$ cat config.mk
export PLATFORM = asap7
export DESIGN_NAME = move_scheduler
export DESIGN_NICKNAME = d
export VERILOG_FILES = /design/src/rtl/move_scheduler.sv
export SDC_FILE = /design/constraint.sdc
export NUM_CORES = 1
export LEC_CHECK = 0
export BUFFER_PORTS_ARGS = -buffer_cell BUFx2_ASAP7_75t_R
export CORE_MARGIN = 1
export CORE_UTILIZATION = 35
export CORNER = BC
export CTS_CLUSTER_SIZE = 20
export DETAILED_ROUTE_END_ITERATION = 12
export GPL_TIMING_DRIVEN = 0
export MAX_ROUTING_LAYER = M5
export PLACE_DENSITY = 0.51
export SYNTH_ARGS = -nofsm -noshare
export SYNTH_HDL_FRONTEND = slang
export SYNTH_SLANG_ARGS = --single-unit
$ cat constraint.sdc
# times in ps, capacitances in fF
create_clock -name clk -period 330 [get_ports clk]
set_input_delay 33 -clock clk [delete_from_list [all_inputs] [get_ports clk]]
set_output_delay 33 -clock clk [all_outputs]
set_load 1 [all_outputs]
$ cat src/rtl/move_scheduler.sv
// Queues keyboard pulses and issues them one at a time to the 2048 engine over valid/ready.
// Define VBLANK_SYNC_EN to hold each issue until vertical blanking; otherwise vblank is ignored.
module move_scheduler #(
    parameter int DEPTH   = 4,
    parameter int TIMEOUT = 1024
) (
    input  logic                     clk,
    input  logic                     rst,
    input  logic                     up,
    input  logic                     down,
    input  logic                     left,
    input  logic                     right,
    input  logic                     Enter,
    input  logic                     vblank,
    input  logic                     win,
    input  logic                     GG,
    input  logic                     game_busy,
    input  logic                     cmd_ready,
    output logic                     cmd_valid,
    output logic [2:0]               cmd_code,
    output logic [$clog2(DEPTH):0]   fifo_count,
    output logic                     overflow,
    output logic                     timeout,
    output logic                     locked
);
    localparam int AW = $clog2(DEPTH);
    localparam int CW = $clog2(TIMEOUT);
    localparam logic [AW:0]   FULL    = (AW+1)'(DEPTH);
    localparam logic [CW-1:0] CNT_MAX = CW'(TIMEOUT - 1);

    typedef enum logic [1:0] {IDLE, WAIT_VBLANK, ISSUE, WAIT_DONE} state_t;

    state_t          state_q;
    logic [2:0]      mem_q [DEPTH];
    logic [AW-1:0]   wr_ptr_q, rd_ptr_q, wr_ptr_d, rd_ptr_d, wr_base, rd_base;
    logic [AW:0]     count_q, count_d, count_base;
    logic [CW-1:0]   cnt_q;
    logic [2:0]      head_q, cmd_code_q, key_code;
    logic            cmd_valid_q, overflow_q, timeout_q, locked_q;
    logic            lock_now, lock_any, lock_rise, vblank_ok;
    logic            push_req, push_ok, pop, ovf_set, enter_hs;

`ifdef VBLANK_SYNC_EN
    assign vblank_ok = vblank;
`else
    logic unused_vblank;
    assign unused_vblank = vblank;
    assign vblank_ok     = 1'b1;
`endif

    always_comb begin
        lock_now  = win | GG;
        lock_any  = lock_now | locked_q;
        lock_rise = lock_now & ~locked_q;

        key_code = '0;
        if (!lock_any && up)         key_code = 3'd1;
        else if (!lock_any && down)  key_code = 3'd2;
        else if (!lock_any && left)  key_code = 3'd3;
        else if (!lock_any && right) key_code = 3'd4;
        else if (Enter)              key_code = 3'd5;
        push_req = (key_code != '0);

        // A flush on the lock edge happens first; a surviving pulse is then written into the emptied FIFO.
        count_base = lock_rise ? '0 : count_q;
        wr_base    = lock_rise ? '0 : wr_ptr_q;
        rd_base    = lock_rise ? '0 : rd_ptr_q;
        pop        = (state_q == WAIT_VBLANK) && vblank_ok && !lock_rise && (count_q != '0);
        push_ok    = push_req && ((count_base != FULL) || pop);
        ovf_set    = push_req && !push_ok;

        wr_ptr_d = wr_base + AW'(push_ok);
        rd_ptr_d = rd_base + AW'(pop);
        count_d  = count_base + (AW+1)'(push_ok) - (AW+1)'(pop);

        enter_hs = (state_q == ISSUE) && cmd_valid_q && cmd_ready && (cmd_code_q == 3'd5);
    end

    always_ff @(posedge clk) begin
        if (push_ok) mem_q[wr_base] <= key_code;
    end

    always_ff @(posedge clk) begin
        if (rst) begin
            state_q     <= IDLE;
            wr_ptr_q    <= '0;
            rd_ptr_q    <= '0;
            count_q     <= '0;
            cnt_q       <= '0;
            head_q      <= '0;
            cmd_code_q  <= '0;
            cmd_valid_q <= 1'b0;
            overflow_q  <= 1'b0;
            timeout_q   <= 1'b0;
            locked_q    <= 1'b0;
        end else begin
            locked_q <= lock_now;
            wr_ptr_q <= wr_ptr_d;
            rd_ptr_q <= rd_ptr_d;
            count_q  <= count_d;

            if (ovf_set)       overflow_q <= 1'b1;
            else if (enter_hs) overflow_q <= 1'b0;
            if (enter_hs)      timeout_q  <= 1'b0;

            case (state_q)
                IDLE: begin
                    if (count_q != '0) state_q <= WAIT_VBLANK;
                end
                WAIT_VBLANK: begin
                    if (count_q == '0 || lock_rise) begin
                        state_q <= IDLE;
                    end else if (vblank_ok) begin
                        state_q <= ISSUE;
                        head_q  <= mem_q[rd_ptr_q];
                    end
                end
                ISSUE: begin
                    if (!cmd_valid_q) begin
                        cmd_valid_q <= 1'b1;
                        cmd_code_q  <= head_q;
                    end else if (cmd_ready) begin
                        cmd_valid_q <= 1'b0;
                        cmd_code_q  <= '0;
                        cnt_q       <= '0;
                        state_q     <= WAIT_DONE;
                    end
                end
                WAIT_DONE: begin
                    if (!game_busy) begin
                        state_q <= IDLE;
                    end else if (cnt_q == CNT_MAX) begin
                        state_q   <= IDLE;
                        timeout_q <= 1'b1;
                    end else begin
                        cnt_q <= cnt_q + CW'(1);
                    end
                end
                default: state_q <= IDLE;
            endcase
        end
    end

    assign cmd_valid  = cmd_valid_q;
    assign cmd_code   = cmd_code_q;
    assign fifo_count = count_q;
    assign overflow   = overflow_q;
    assign timeout    = timeout_q;
    assign locked     = locked_q;
endmodule

==> results.tsv <==
stage	metric	value	unit
outcome	run status	complete, no violations	
synthesis	synth cell count leaders	INVx1 (42), DFFHQNx1 (41), AND2x2 (20), NOR2x1 (20), AO21x1 (17)	
pwr	Peak VDD IR	0.00289	V
placed_design	GPL Wtd Cong	0.539	
layout	Nets	305	
floorplanning	Core Area	90.8	um2
drt	routed wl M3	246	um
sta	highest clock rate	4470	MHz
worst_setup_path	startpoint types	flop	
sta	Final Hold Viols	0	
synthesis	Net Count, Synth	279	
clock_tree	clk buf depth	2	
drt	M2 Routed Length	296	um
synthesis	mean post-synth cell area	0.122	um2
drt	via count	2204	
global_route	first-pass GRT wire length	962	um
worst_setup_path	Worst Path Class, Setup	flop to flop	
synthesis	Distinct cells, synth	33	
global_route	total gr overflow	0	
floorplanning	std cell rows	35	
sta	Final min period	224	ps
synthesis	post-synth top area cell	DFFHQNx1	
synthesis	Mapped Area	32.6	um2
synthesis	sequential fraction of the synthesis area	36.7	%
worst_setup_path	Crit. End Element	flop	
sta	final setup fails	0	
global_route	maximum number of pins on one net before global-route repair	14	
worst_setup_path	critical path arrival	257	ps
clock_tree	Clock Tree Root	BUFx2	
placed_design	Port Buffers	19	
sta	Tightest Pin Transition	53.0	ps
drt	max layer used	M5	
layout	fraction of layout cells with a size suffix above 1	32.4	%
pwr	cell leakage power	23.0	nW
clock_tree	clk slew on worst S/H paths	32	ps
sta	Total Neg Setup Slack	0	ps
synthesis	Synth Flop Type	DFFHQNx1	
synthesis	share of the synthesized area in the top cell type	36.7	%
worst_setup_path	Worst path top cell family by delay	simple AND/OR/NAND/NOR gates	
pwr	power density over the cells	12600	nW/um2
clock_tree	Hold Buf Count CTS	0	
clock_tree	CTS tree	built	
drt	DR WL M4	23	um
clock_tree	TritonCTS buffer count	5	
global_route	Overall Global Routing Usage	7.15	%
placed_design	hpwl dp	442	um
worst_setup_path	peak fanout along the critical path	8	
clock_tree	post_cts resized	0	
floorplanning	die width	11.6	um
drt	DR iter-0 viols	45	
clock_tree	Post-CTS Setup Inserts	0	
synthesis	Syn Inst Count	266	
hold_path	Worst Hold Class	primary input to flop	
sta	Max Clock Skew	4.23	ps
floorplanning	Die H	11.6	um
synthesis	#FFs+latches synth	41	
sta	final slew viol count	0	
placed_design	Placement Cell Area	36.0	um2
drt	via/cell ratio	6.07	
floorplanning	Die ar.	136	um2
clock_tree	worst skew pair latency	41	ps
layout	final instance area	37.0	um2
drt	DR pass1 iterations	3	
worst_setup_path	critical path, cell by cell	INVx1 > OR4x1 > BUFx6f > NOR2x1 > OAI21x1 > FAx1 > OR3x1 > AND3x1	
global_route	vias in the first global route	2128	
synthesis	YS warnings	1	
drt	Final ANT Viol Nets	0	
sta	RSZ-0062 raised after global routing	false	
drt	Post-Route WL	575	um
sta	worst hold margin	4.17	ps
floorplanning	# IOs	22	
drt	# DRC	0	
clock_tree	H-Tree Depth	2	
floorplanning	Initial Utilization	35.9	%
worst_setup_path	Bufs and invs on worst path	2	
sta	fin crit share	67.9	%
synthesis	top-count cell post-synth	INVx1	
layout	Area Overhead vs Synth	13.6	%
worst_setup_path	Slowest-stage cell, CP	DFFHQNx1	
layout	Diodes inserted	0	
drt	Avg WL per Cell	1.58	um
synthesis	async set-or-reset flop fraction in the synthesized netlist	0	%
clock_tree	Sink Count	41	
synthesis	Synth area leaders	DFFHQNx1 (37%), INVx1 (5.6%), AND2x2 (5.4%)	
worst_setup_path	Critical Path Max Stage Delay	57	ps
job	maxcap violations	0	
sta	Slew headroom	83.4	%
worst_setup_path	CP required	363	ps
==> final timing paths <==
check,endpoint,from,slack (ps),cells past startpoint
min,cnt_q[3]$_SDFFE_PP0P_,rst,4,2
min reg2reg,mem_q[3][0]$_DFFE_PP_,mem_q[3][0]$_DFFE_PP_,39,1
max reg2reg,fifo_count[2]$_SDFF_PP0_,state_q[1]$_SDFFE_PP0P_,106,8
max,fifo_count[2]$_SDFF_PP0_,state_q[1]$_SDFFE_PP0P_,106,8
==> area by class of cell <==
type	count	area [um2]
Inverter	42	1.84
Tap cell	70	2.04
Sequential cell	41	12.0
Buffer	10	1.14
Clock inverter	1	0.0729
Clock buffer	7	0.919
Timing Repair Buffer	19	1.39
Multi-Input combinational cell	173	17.6
Fill cell	503	53.8
==> logic make-up (layout without fill, tap and decap cells) <==
group | Yosys count | count (layout) | synth area share, %
AND/OR/NAND/NOR | 105 | 105 | 29.3
AO/OA/AOI/OAI | 64 | 64 | 22.7
buffers and inverters | 52 | 79 | 9.13
flip-flops | 41 | 41 | 36.7
adder cells (fa/ha/maj) | 1 | 1 | 0.627
XOR/XNOR | 3 | 3 | 1.48
==> through the flow <==
stage | setup WS, ps | instances | total power, mW | util [%]
3_3_place_gp | 104 | 355 | 0.335 | 39.6
3_5_place_dp | 104 | 355 | 0.335 | 39.6
4_1_cts | 106 | 363 | 0.468 | 40.7
2_1_floorplan | 114 | 266 | 0.321 | -
6_report | 106 | 363 | 0.464 | 40.7
5_1_grt | 95.7 | 363 | 0.479 | 40.7
==> routing by layer <==
layer / vias to the layer above / GRT usage, %
M1: 957 / -
M4: 9 / 1.66
M7: - / -
M6: 0 / -
M2: 1188 / 14.0
M3: 50 / 9.90
M5: 0 / 1.29
==> registers in the layout, indices dropped and copies added, names as in the netlist <==
name and cells:
cmd_code 3, mem_q 12, head_q 3, overflow 1, timeout 1, wr_ptr_q 2
locked 1, state_q 2, cnt_q 10, fifo_count 3, rd_ptr_q 2, cmd_valid 1
==> placed cells by master, fill, tap and decap left out, drive strengths merged, types with 3 or more instances in the layout <==
cell type   n
AND2       20
AND3       13
AND4        5
AO21       17
AOI21       5
BUF        36
DFFHQN     41
INV        43
NAND2      13
NOR2       20
OA21        8
OA211      14
OAI21       6
OAI22       4
OR2         6
OR3        16
OR4         8
XNOR2       3
==> power by group <==
group / total, mW / switching, mW / internal [mW]
clock network: 0.137 / 0.0671 / 0.0699
registers: 0.233 / 0.0138 / 0.219
logic: 0.0942 / 0.0453 / 0.0489
total: 0.464 / 0.126 / 0.338
Note: power is estimated with default switching activity, not from simulation.
